[src/rtl/fft_ctrl_if.sv]
// Control/address bundle between the FFT sequencer and the butterfly datapath.
// master: the sequencer (fft_ctrl). slave: the datapath/RAM side that issues start.
interface fft_ctrl_if #(
  parameter int unsigned LOG2N = 5
);
  localparam int unsigned SW = $clog2(LOG2N);

  logic             start;
  logic             busy;
  logic             done;
  logic [SW-1:0]    stage;
  logic             rd_en;
  logic [LOG2N-1:0] rd_addr_a;
  logic [LOG2N-1:0] rd_addr_b;
  logic [LOG2N-2:0] tw_addr;
  logic             wr_en;
  logic [LOG2N-1:0] wr_addr_a;
  logic [LOG2N-1:0] wr_addr_b;
  logic             ro_valid;
  logic [LOG2N-1:0] ro_idx;

  modport master (
    input  start,
    output busy, done, stage, rd_en, rd_addr_a, rd_addr_b, tw_addr,
           wr_en, wr_addr_a, wr_addr_b, ro_valid, ro_idx
  );

  modport slave (
    output start,
    input  busy, done, stage, rd_en, rd_addr_a, rd_addr_b, tw_addr,
           wr_en, wr_addr_a, wr_addr_b, ro_valid, ro_idx
  );
endinterface

[src/rtl/fft_ctrl.sv]
// Radix-2 DIF in-place FFT sequencer: one butterfly address pair per cycle,
// write-back addresses delayed by the butterfly pipeline latency.
// Optional macro FFT_CTRL_BITREV_EN adds an UNLOAD phase that reads the result
// out in natural order; without it ro_valid/ro_idx are tied low.
module fft_ctrl #(
  parameter int unsigned LOG2N    = 5,
  parameter int unsigned PIPE_LAT = 2
) (
  input  logic       clk,
  input  logic       rst,
  fft_ctrl_if.master bus
);
  localparam int unsigned AW = LOG2N;
  localparam int unsigned KW = LOG2N - 1;
  localparam int unsigned SW = $clog2(LOG2N);
  localparam int unsigned DW = (PIPE_LAT > 1) ? $clog2(PIPE_LAT) : 1;
  localparam logic [AW-1:0] K_LAST = AW'((1 << KW) - 1);
  localparam logic [SW-1:0] S_LAST = SW'(LOG2N - 1);
  localparam logic [DW-1:0] D_LAST = DW'(PIPE_LAT - 1);
`ifdef FFT_CTRL_BITREV_EN
  localparam logic [AW-1:0] N_LAST = AW'((1 << AW) - 1);

  typedef enum logic [2:0] {IDLE, RUN, DRAIN, UNLOAD, DONE} state_t;
`else
  typedef enum logic [2:0] {IDLE, RUN, DRAIN, DONE} state_t;
`endif

  state_t        state;
  logic [SW-1:0] s;
  logic [AW-1:0] cnt;
  logic [DW-1:0] dcnt;

  // Low bits below the inserted bit position LOG2N-1-s; also span-1.
  function automatic logic [AW-1:0] lo_mask(input logic [SW-1:0] s_i);
    return {AW{1'b1}} >> (32'(s_i) + 32'd1);
  endfunction

  // k with a 0 inserted at bit LOG2N-1-s.
  function automatic logic [AW-1:0] addr_a(input logic [SW-1:0] s_i, input logic [KW-1:0] k_i);
    logic [AW-1:0] kk;
    logic [AW-1:0] m;
    kk = AW'(k_i);
    m  = lo_mask(s_i);
    return ((kk & ~m) << 1) | (kk & m);
  endfunction

  // Partner address: a + span.
  function automatic logic [AW-1:0] addr_b(input logic [SW-1:0] s_i, input logic [KW-1:0] k_i);
    return addr_a(s_i, k_i) | (lo_mask(s_i) + AW'(1));
  endfunction

  // (k mod span) << s.
  function automatic logic [KW-1:0] tw_of(input logic [SW-1:0] s_i, input logic [KW-1:0] k_i);
    logic [AW-1:0] kk;
    kk = AW'(k_i) & lo_mask(s_i);
    return KW'(kk << s_i);
  endfunction

`ifdef FFT_CTRL_BITREV_EN
  function automatic logic [AW-1:0] bitrev(input logic [AW-1:0] v);
    logic [AW-1:0] r;
    for (int j = 0; j < int'(AW); j++) r[j] = v[AW-1-j];
    return r;
  endfunction
`endif

  assign bus.stage = s;

  // Sequencer FSM with registered read-side outputs.
  always_ff @(posedge clk or posedge rst) begin
    if (rst) begin
      state         <= IDLE;
      s             <= '0;
      cnt           <= '0;
      dcnt          <= '0;
      bus.busy      <= 1'b0;
      bus.done      <= 1'b0;
      bus.rd_en     <= 1'b0;
      bus.rd_addr_a <= '0;
      bus.rd_addr_b <= '0;
      bus.tw_addr   <= '0;
    end else begin
      bus.done <= 1'b0;
      case (state)
        IDLE: begin
          if (bus.start) begin
            state         <= RUN;
            s             <= '0;
            cnt           <= '0;
            bus.busy      <= 1'b1;
            bus.rd_en     <= 1'b1;
            bus.rd_addr_a <= addr_a('0, '0);
            bus.rd_addr_b <= addr_b('0, '0);
            bus.tw_addr   <= tw_of('0, '0);
          end
        end
        RUN: begin
          if (cnt == K_LAST) begin
            state         <= DRAIN;
            dcnt          <= '0;
            bus.rd_en     <= 1'b0;
            bus.rd_addr_a <= '0;
            bus.rd_addr_b <= '0;
            bus.tw_addr   <= '0;
          end else begin
            cnt           <= cnt + AW'(1);
            bus.rd_addr_a <= addr_a(s, KW'(cnt + AW'(1)));
            bus.rd_addr_b <= addr_b(s, KW'(cnt + AW'(1)));
            bus.tw_addr   <= tw_of(s, KW'(cnt + AW'(1)));
          end
        end
        DRAIN: begin
          if (dcnt != D_LAST) begin
            dcnt <= dcnt + DW'(1);
          end else if (s != S_LAST) begin
            state         <= RUN;
            s             <= s + SW'(1);
            cnt           <= '0;
            bus.rd_en     <= 1'b1;
            bus.rd_addr_a <= addr_a(s + SW'(1), '0);
            bus.rd_addr_b <= addr_b(s + SW'(1), '0);
            bus.tw_addr   <= tw_of(s + SW'(1), '0);
          end else begin
`ifdef FFT_CTRL_BITREV_EN
            state         <= UNLOAD;
            cnt           <= '0;
            bus.rd_en     <= 1'b1;
            bus.rd_addr_a <= bitrev('0);
            bus.rd_addr_b <= '0;
`else
            state         <= DONE;
            s             <= '0;
            bus.busy      <= 1'b0;
            bus.done      <= 1'b1;
`endif
          end
        end
`ifdef FFT_CTRL_BITREV_EN
        UNLOAD: begin
          if (cnt == N_LAST) begin
            state         <= DONE;
            s             <= '0;
            bus.busy      <= 1'b0;
            bus.done      <= 1'b1;
            bus.rd_en     <= 1'b0;
            bus.rd_addr_a <= '0;
          end else begin
            cnt           <= cnt + AW'(1);
            bus.rd_addr_a <= bitrev(cnt + AW'(1));
          end
        end
`endif
        DONE: begin
          state <= IDLE;
        end
        default: begin
          state <= IDLE;
        end
      endcase
    end
  end

  // Write-back delay line; only butterfly reads produce writes.
  logic [PIPE_LAT-1:0] pe;
  logic [AW-1:0]       pa [PIPE_LAT];
  logic [AW-1:0]       pb [PIPE_LAT];
  logic                bfly;

  assign bfly = bus.rd_en && (state == RUN);

  // Shift read pair through PIPE_LAT stages to form the write pair.
  always_ff @(posedge clk or posedge rst) begin
    if (rst) begin
      pe <= '0;
      for (int i = 0; i < int'(PIPE_LAT); i++) begin
        pa[i] <= '0;
        pb[i] <= '0;
      end
    end else begin
      pe[0] <= bfly;
      pa[0] <= bfly ? bus.rd_addr_a : '0;
      pb[0] <= bfly ? bus.rd_addr_b : '0;
      for (int i = 1; i < int'(PIPE_LAT); i++) begin
        pe[i] <= pe[i-1];
        pa[i] <= pa[i-1];
        pb[i] <= pb[i-1];
      end
    end
  end

  assign bus.wr_en     = pe[PIPE_LAT-1];
  assign bus.wr_addr_a = pa[PIPE_LAT-1];
  assign bus.wr_addr_b = pb[PIPE_LAT-1];

`ifdef FFT_CTRL_BITREV_EN
  // Unload index lags the read by the one-cycle RAM latency.
  always_ff @(posedge clk or posedge rst) begin
    if (rst) begin
      bus.ro_valid <= 1'b0;
      bus.ro_idx   <= '0;
    end else begin
      bus.ro_valid <= bus.rd_en && (state == UNLOAD);
      bus.ro_idx   <= (state == UNLOAD) ? cnt : '0;
    end
  end
`else
  assign bus.ro_valid = 1'b0;
  assign bus.ro_idx   = '0;
`endif
endmodule

[src/flat_wrapper.sv]
// flat-port wrapper written by rule: the top's interface ports become plain ports
module fft_ctrl_flat 
#(
  parameter int unsigned LOG2N    = 5,
  parameter int unsigned PIPE_LAT = 2
)
  (clk, rst, bus_start, bus_busy, bus_done, bus_stage, bus_rd_en, bus_rd_addr_a, bus_rd_addr_b, bus_tw_addr, bus_wr_en, bus_wr_addr_a, bus_wr_addr_b, bus_ro_valid, bus_ro_idx);
  fft_ctrl_if #(.LOG2N(LOG2N)) bus_i ();
  input  logic clk;
  input  logic rst;
  input wire logic [$bits(bus_i.start)-1:0] bus_start;
  output wire logic [$bits(bus_i.busy)-1:0] bus_busy;
  output wire logic [$bits(bus_i.done)-1:0] bus_done;
  output wire logic [$bits(bus_i.stage)-1:0] bus_stage;
  output wire logic [$bits(bus_i.rd_en)-1:0] bus_rd_en;
  output wire logic [$bits(bus_i.rd_addr_a)-1:0] bus_rd_addr_a;
  output wire logic [$bits(bus_i.rd_addr_b)-1:0] bus_rd_addr_b;
  output wire logic [$bits(bus_i.tw_addr)-1:0] bus_tw_addr;
  output wire logic [$bits(bus_i.wr_en)-1:0] bus_wr_en;
  output wire logic [$bits(bus_i.wr_addr_a)-1:0] bus_wr_addr_a;
  output wire logic [$bits(bus_i.wr_addr_b)-1:0] bus_wr_addr_b;
  output wire logic [$bits(bus_i.ro_valid)-1:0] bus_ro_valid;
  output wire logic [$bits(bus_i.ro_idx)-1:0] bus_ro_idx;
  assign bus_i.start = bus_start;
  assign bus_busy = bus_i.busy;
  assign bus_done = bus_i.done;
  assign bus_stage = bus_i.stage;
  assign bus_rd_en = bus_i.rd_en;
  assign bus_rd_addr_a = bus_i.rd_addr_a;
  assign bus_rd_addr_b = bus_i.rd_addr_b;
  assign bus_tw_addr = bus_i.tw_addr;
  assign bus_wr_en = bus_i.wr_en;
  assign bus_wr_addr_a = bus_i.wr_addr_a;
  assign bus_wr_addr_b = bus_i.wr_addr_b;
  assign bus_ro_valid = bus_i.ro_valid;
  assign bus_ro_idx = bus_i.ro_idx;
  fft_ctrl #(.LOG2N(LOG2N), .PIPE_LAT(PIPE_LAT)) u_core (.clk(clk), .rst(rst), .bus(bus_i));
endmodule
[config.mk]
export PLATFORM = asap7
export DESIGN_NAME = fft_ctrl_flat
export DESIGN_NICKNAME = d
export VERILOG_FILES = /design/src/rtl/fft_ctrl_if.sv /design/src/rtl/fft_ctrl.sv /design/src/flat_wrapper.sv
export SDC_FILE = /design/constraint.sdc
export NUM_CORES = 1
export LEC_CHECK = 0
export BUFFER_PORTS_ARGS = -buffer_cell BUFx2_ASAP7_75t_R
export CAP_MARGIN = 30
export CORE_MARGIN = 2
export CORE_UTILIZATION = 50
export CORNER = TC
export CTS_CLUSTER_SIZE = 28
export DETAILED_ROUTE_END_ITERATION = 12
export PLACE_DENSITY = 0.84
export SYNTH_ARGS = -nofsm -noshare
export SYNTH_HDL_FRONTEND = slang
export SYNTH_SLANG_ARGS = --single-unit
[constraint.sdc]
# times in ps, capacitances in fF
create_clock -name clk -period 715 [get_ports clk]
set_clock_uncertainty 20 [all_clocks]
set_input_delay 178.75 -clock clk [delete_from_list [all_inputs] [get_ports clk]]
set_output_delay 178.75 -clock clk [all_outputs]
set_load 10 [all_outputs]
==> results of run 1 <==
[cells in the mapped netlist (6+ instances only)]
cell type	count	area, um2
OA21x2	8	0.8165
AND3x1	8	0.6998
NOR2x1	13	1.137
DFFASRHQNx1	50	18.95
AND2x2	13	1.137
INVx1	48	2.100
BUFx2	17	1.239
AO21x1	10	0.8748
NAND2x1	11	0.9623
OR3x1	6	0.5249
OAI21x1	13	1.516
AO32x1	6	0.6998
[metrics by stage]
step | util | power, mW | std cells | hold WS, ps | setup slack (ps)
finish | 0.5955 | 0.4311 | 374 | 23.97 | 256.4
global route | 0.5955 | 0.4465 | 374 | 24.71 | 246.1
global placement | 0.5868 | 0.3970 | 366 | 26.66 | 330.2
floorplan | - | 0.3776 | 300 | 26.63 | 371.2
CTS | 0.5955 | 0.4335 | 374 | 24.48 | 257.3
detailed placement | 0.5868 | 0.4004 | 366 | 27.41 | 326.1
[per-layer routing]
metal | routed length (um) | vias to the layer above | GRT usage
M1 | - | 841 | -
M2 | 233 | 1232 | 0.1144
M3 | 306 | 144 | 0.09507
M4 | 71 | 22 | 0.01900
M5 | 14 | 0 | 0.009069
M6 | 0 | 0 | 0
M7 | 0 | - | 0
[sequential cells by signal (all words and copies together) (netlist names)]
| name | cells |
|---|---|
| u_core.cnt | 5 |
| u_core.bus.busy | 1 |
| u_core.pe | 2 |
| u_core.bus.tw_addr | 4 |
| u_core.dcnt | 1 |
| u_core.bus.stage | 3 |
| u_core.bus.wr_addr_a | 5 |
| u_core.bus.rd_en | 1 |
| u_core.pb | 5 |
| u_core.bus.rd_addr_b | 5 |
| u_core.bus.rd_addr_a | 5 |
| u_core.bus.wr_addr_b | 5 |
| u_core.bus.done | 1 |
| u_core.state | 2 |
| u_core.pa | 5 |
[where the power goes]
group	leakage [nW]	switching [mW]	total (mW)	internal, mW
clock network	0.588	0.0257	0.0356	0.00983
logic	15.7	0.159	0.241	0.0825
registers	8.27	0.0298	0.154	0.124
total	24.5	0.214	0.431	0.217
[cell families (layout without fill, tap and decap cells)]
logic type / after synthesis / count (layout)
buffers and inverters: 77 / 91
AND/OR/NAND/NOR: 61 / 61
other: 2 / 56
XOR/XNOR: 4 / 4
AO/OA/AOI/OAI: 52 / 52
flip-flops: 50 / 50
[layout make-up]
cell class | instances | area share
clock buffer | 6 | 0.01076
clock inverter | 2 | 0.003947
inverter | 50 | 0.05490
multi-input combinational | 117 | 0.3014
sequential | 50 | 0.4665
tap | 60 | 0.04306
tie | 56 | 0.06028
timing repair buffer | 33 | 0.05920
[final timing paths]
path	start	end	slack, ps
setup / recovery	u_core.bus.stage[0]	bus_stage[0]	256
setup reg to reg	u_core.state[1]	u_core.bus.rd_addr_b[4]	389
hold / removal	u_core.pa[9]	u_core.bus.wr_addr_a[4]	24
hold reg to reg	u_core.pa[9]	u_core.bus.wr_addr_a[4]	24
min in group asynchronous	rst	u_core.bus.wr_addr_a[4]	147
max in group asynchronous	rst	u_core.bus.stage[2]	487
==> flow_summary_export.csv, run 1 <==
group,metric,value,unit
status,outcome,"completed",
power,power.density,10610,mW/mm2
placement,dp_hpwl,491.8,um
placement,placed_cell_area,40.04,um2
logic_synthesis,synth_comb_area_leader,"compound AO/OA/AOI/OAI gates",
logic_synthesis,syn_area,36.00,um2
final_layout,stdcell_area,40.63,um2
power,cellLeakagePower,24.54,nW
logic_synthesis,synth-seq-area-share,0.5265,
clock_tree,holdBufCountCts,0,
routing,dr.pass1.iters,4,
critical_path,ff2ff_path_depth,5,
hold_path,hold_path_depth,1,
clock_tree,htreeDepth,2,
floorplanning,die_h,12.49,um
timing,slew_violations,0,
clock_tree,cts_resized,0,
timing,slew-limit-headroom,0.3501,
final_layout,ff_latch_area,18.95,um2
logic_synthesis,synth_fa_ha_area_frac,0,
floorplanning,num_rows,30,
critical_path,start_kind,"flop",
routing,viasPerCell,5.987,
grt,overflow,0,
run,drv_cap,0,
final_layout,fin_nets,316,
routing,wl,625,um
critical_path,crit_family,"flip-flops",
logic_synthesis,synth-xor-area-share,0.01782,
logic_synthesis,synth_top_flop_cell,"DFFASRHQNx1",
floorplanning,core-area,68.23,um2
placement,gp_congestion,0.5415,
clock_tree,clk_pin_slew,43,ps
critical_path,cp.depth,2,
routing,ant_nets,0,
clock_tree,insertion_delay,57,ps
routing,vias,2239,
routing,drc,0,
final_layout,final_cell_mix,"50 x DFFASRHQNx1, 50 x TIEHIx1, 47 x INVx1",
logic_synthesis,synthArstFlopShare,1.000,
final_layout,fill_cells,385,
routing,post_drt_wl_per_cell,1.671,um
critical_path,path_cells,"INVx2 > BUFx2",
timing,tightest_slew,208.0,ps
final_layout,multi_input_area,12.25,um2
grt,grt_max_degree,51,
clock_tree,post_cts.repair.setup_buffers,0,
final_layout,drive_gt1_frac,0.2516,
power,ir_drop,2.351,mV
final_layout,num_antenna_cells,0,
critical_path,cp-end-kind,"output port",
timing,tns,0,ps
logic_synthesis,synth_seq_cells,50,
grt,grt_pass1_wl,978,um
critical_path,slowest_stage,"DFFASRHQNx1",
clock_tree,clockBufferDepth,2,
critical_path,cp_max_fo,16,
critical_path,required,516,ps
floorplanning,pin_count,40,
placement,portBuffers,33,
timing,rsz0062_at_grt,"no",
critical_path,critPathKind,"reg -> out",
routing,initialDrtViolationCount,86,
timing,final-hold-violation-count,0,
grt,track_usage,0.04874,
floorplanning,dieArea,155.9,um2
timing,min_period,458.6,ps
clock_tree,root_buffer,"BUFx2",
logic_synthesis,yosysWarnings,1,
timing,clock.fmax,2181,MHz
grt,grt_pass1_vias,1948,
logic_synthesis,syn_inst,246,
floorplanning,dieWidth,12.49,um
critical_path,cp_slowest_stage_delay,116,ps
logic_synthesis,synth_area_per_cell,0.1463,um2
clock_tree,cts_made_buffers,5,
clock_tree,cts_tree,"done",
logic_synthesis,synth_compound_area_frac,0.1677,
logic_synthesis,yosys.area_share.simple,0.1547,
hold_path,min_path_type,"reg -> reg",
critical_path,critPathBufInv,2,
logic_synthesis,ys_types,36,
timing,post-route-period-util,0.6413,
clock_tree,clock-sinks,50,
critical_path,critPathArrivalTime,260,ps
floorplanning,start_util,0.5276,
final_layout,area_growth_syn_to_layout,12.88,%
timing,setup_viol,0,
No activity file was read; power rests on OpenSTA's default activity.
==> run 2, diff against run 1 <==
- clock period: 715 -> 430 ps (I/O delays scaled with it)
==> run 2 against run 1 <==
  * Sequential share of layout area unchanged
  * First-iteration DRC count increased by 17%
  * Hold slack improved by 0.075 ps
  * Largest cell class unchanged
==> flow_summary_export.csv, run 2 (synthesized netlist as in run 1, its figures left out) <==
group,metric,value,unit
critical_path,cp-end-kind,"output port",
clock_tree,cts_made_buffers,5,
grt,track_usage,0.05028,
floorplanning,start_util,0.5276,
grt,grt_pass1_wl,1.009,mm
timing,tns,0,ps
critical_path,slowest_stage,"DFFASRHQNx1",
power,p_sw,0.3568,mW
final_layout,num_antenna_cells,0,
final_layout,fill_cells,393,
clock_tree,post_cts.repair.setup_buffers,0,
floorplanning,core-area,68.23,um2
final_layout,drive_gt1_frac,0.2516,
floorplanning,die_h,12.49,um
clock_tree,clk_pin_slew,44,ps
routing,post_drt_wl_per_cell,1.679,um
floorplanning,dieArea,155.9,um2
critical_path,critPathArrivalTime,262,ps
timing,rsz0062_at_grt,"no",
clock_tree,cts_resized,0,
power,cellLeakagePower,24.54,nW
timing,post-route-period-util,0.9049,
power,p_clk_frac,0.084,
placement,gp_congestion,0.5519,
grt,grt_pass1_vias,1996,
timing,clock.fmax,2570,MHz
critical_path,cp_slowest_stage_delay,118,ps
power,p_sw_frac,0.4974,
timing,setup_viol,0,
final_layout,area_growth_syn_to_layout,12.88,%
critical_path,required,303,ps
grt,grt_max_degree,51,
routing,wl,628,um
critical_path,start_kind,"flop",
power,power_frac_comb,0.559,
power,ir_drop,3.382,mV
timing,final-hold-violation-count,0,
timing,tightest_slew,221.3,ps
final_layout,fin_nets,316,
routing,drc,0,
clock_tree,cts_tree,"done",
placement,portBuffers,33,
power,power.density,17650,mW/mm2
floorplanning,num_rows,30,
final_layout,final_cell_mix,"50 x DFFASRHQNx1, 50 x TIEHIx1, 47 x INVx1",
floorplanning,dieWidth,12.49,um
clock_tree,root_buffer,"BUFx2",
routing,initialDrtViolationCount,101,
clock_tree,insertion_delay,58,ps
routing,ant_nets,0,
timing,hold_slack,24.04,ps
timing,slew-limit-headroom,0.3085,
run,drv_cap,0,
clock_tree,htreeDepth,2,
routing,viasPerCell,6.051,
timing,slew_violations,0,
critical_path,critPathKind,"reg -> out",
power,internal-power,0.3605,mW
clock_tree,clockBufferDepth,2,
routing,dr.pass1.iters,4,
routing,vias,2263,
critical_path,cp_max_fo,16,
clock_tree,clock-sinks,50,
floorplanning,pin_count,40,
hold_path,min_path_type,"reg -> reg",
placement,dp_hpwl,493.9,um
grt,overflow,0,
power,pwr-share-seq,0.358,
status,outcome,"completed",
clock_tree,holdBufCountCts,0,
timing,min_period,389.1,ps
critical_path,path_cells,"INVx2 > BUFx2",
-- run 2: cell counts in the layout (fill, tap and decap cells not counted) --
Identical to the previous run, type by type.
-- run 2: through the flow --
| step | utilization | total power, mW | area (um2) | cells | worst slack (ps) |
|---|---|---|---|---|---|
| finish | 0.5955 | 0.7173 | 40.63 | 374 | 40.90 |
| global placement | 0.5868 | 0.6607 | 40.04 | 366 | 116.3 |
| detailed placement | 0.5868 | 0.6648 | 40.04 | 366 | 113.1 |
| CTS | 0.5955 | 0.7214 | 40.63 | 374 | 40.10 |
| floorplan | - | 0.6279 | 38.36 | 300 | 125.9 |
| global route | 0.5955 | 0.7442 | 40.63 | 374 | 28.50 |
-- run 2: layer usage --
metal | up-vias | routed length, um | track usage | part of all wire
M5 | 0 | 16 | 0.01227 | 0.025
M3 | 169 | 311 | 0.1024 | 0.50
M2 | 1230 | 221 | 0.1111 | 0.35
M4 | 23 | 79 | 0.01874 | 0.13
M6 | 0 | 0 | 0 | 0
M7 | - | 0 | 0 | 0
M1 | 841 | - | - | -
-- run 2: power groups by stage --
stage | Combinational, mW | Clock (mW) | Sequential [mW]
2_1_floorplan | 0.389 | 0 | 0.239
3_3_place_gp | 0.401 | 0 | 0.260
3_5_place_dp | 0.403 | 0 | 0.262
4_1_cts | 0.404 | 0.0610 | 0.257
5_1_grt | 0.418 | 0.0657 | 0.261
6_report | 0.401 | 0.0601 | 0.257
-- run 2: layout make-up --
class                   count  area, um2  share of cell area
tie cells                  56      2.449             0.06028
well taps                  60      1.750             0.04306
flip-flops and latches     50      18.95              0.4665
clock inverters             2     0.1604            0.003947
repair buffers             33      2.406             0.05920
multi-input cells         117      12.25              0.3014
clock buffers               6     0.4374             0.01076
inverters                  50      2.231             0.05490
-- run 2: final timing paths --
check / cells past startpoint / to / from / slack, ps
max: 2 / bus_stage[0] / u_core.bus.stage[0] / 41
min: 1 / u_core.pe[1] / u_core.pe[0] / 24
max reg2reg: 5 / u_core.bus.rd_addr_b[4] / u_core.state[1] / 107
min reg2reg: 1 / u_core.pe[1] / u_core.pe[0] / 24
max in group asynchronous: 2 / u_core.bus.stage[0] / rst / 270
min in group asynchronous: 2 / u_core.bus.wr_addr_a[4] / rst / 71
-- run 2: worst max-delay path, delay by kind of cell (launching register included) --
family   cells  cell delay [ps]
buf+inv      2               84
flops        1              118
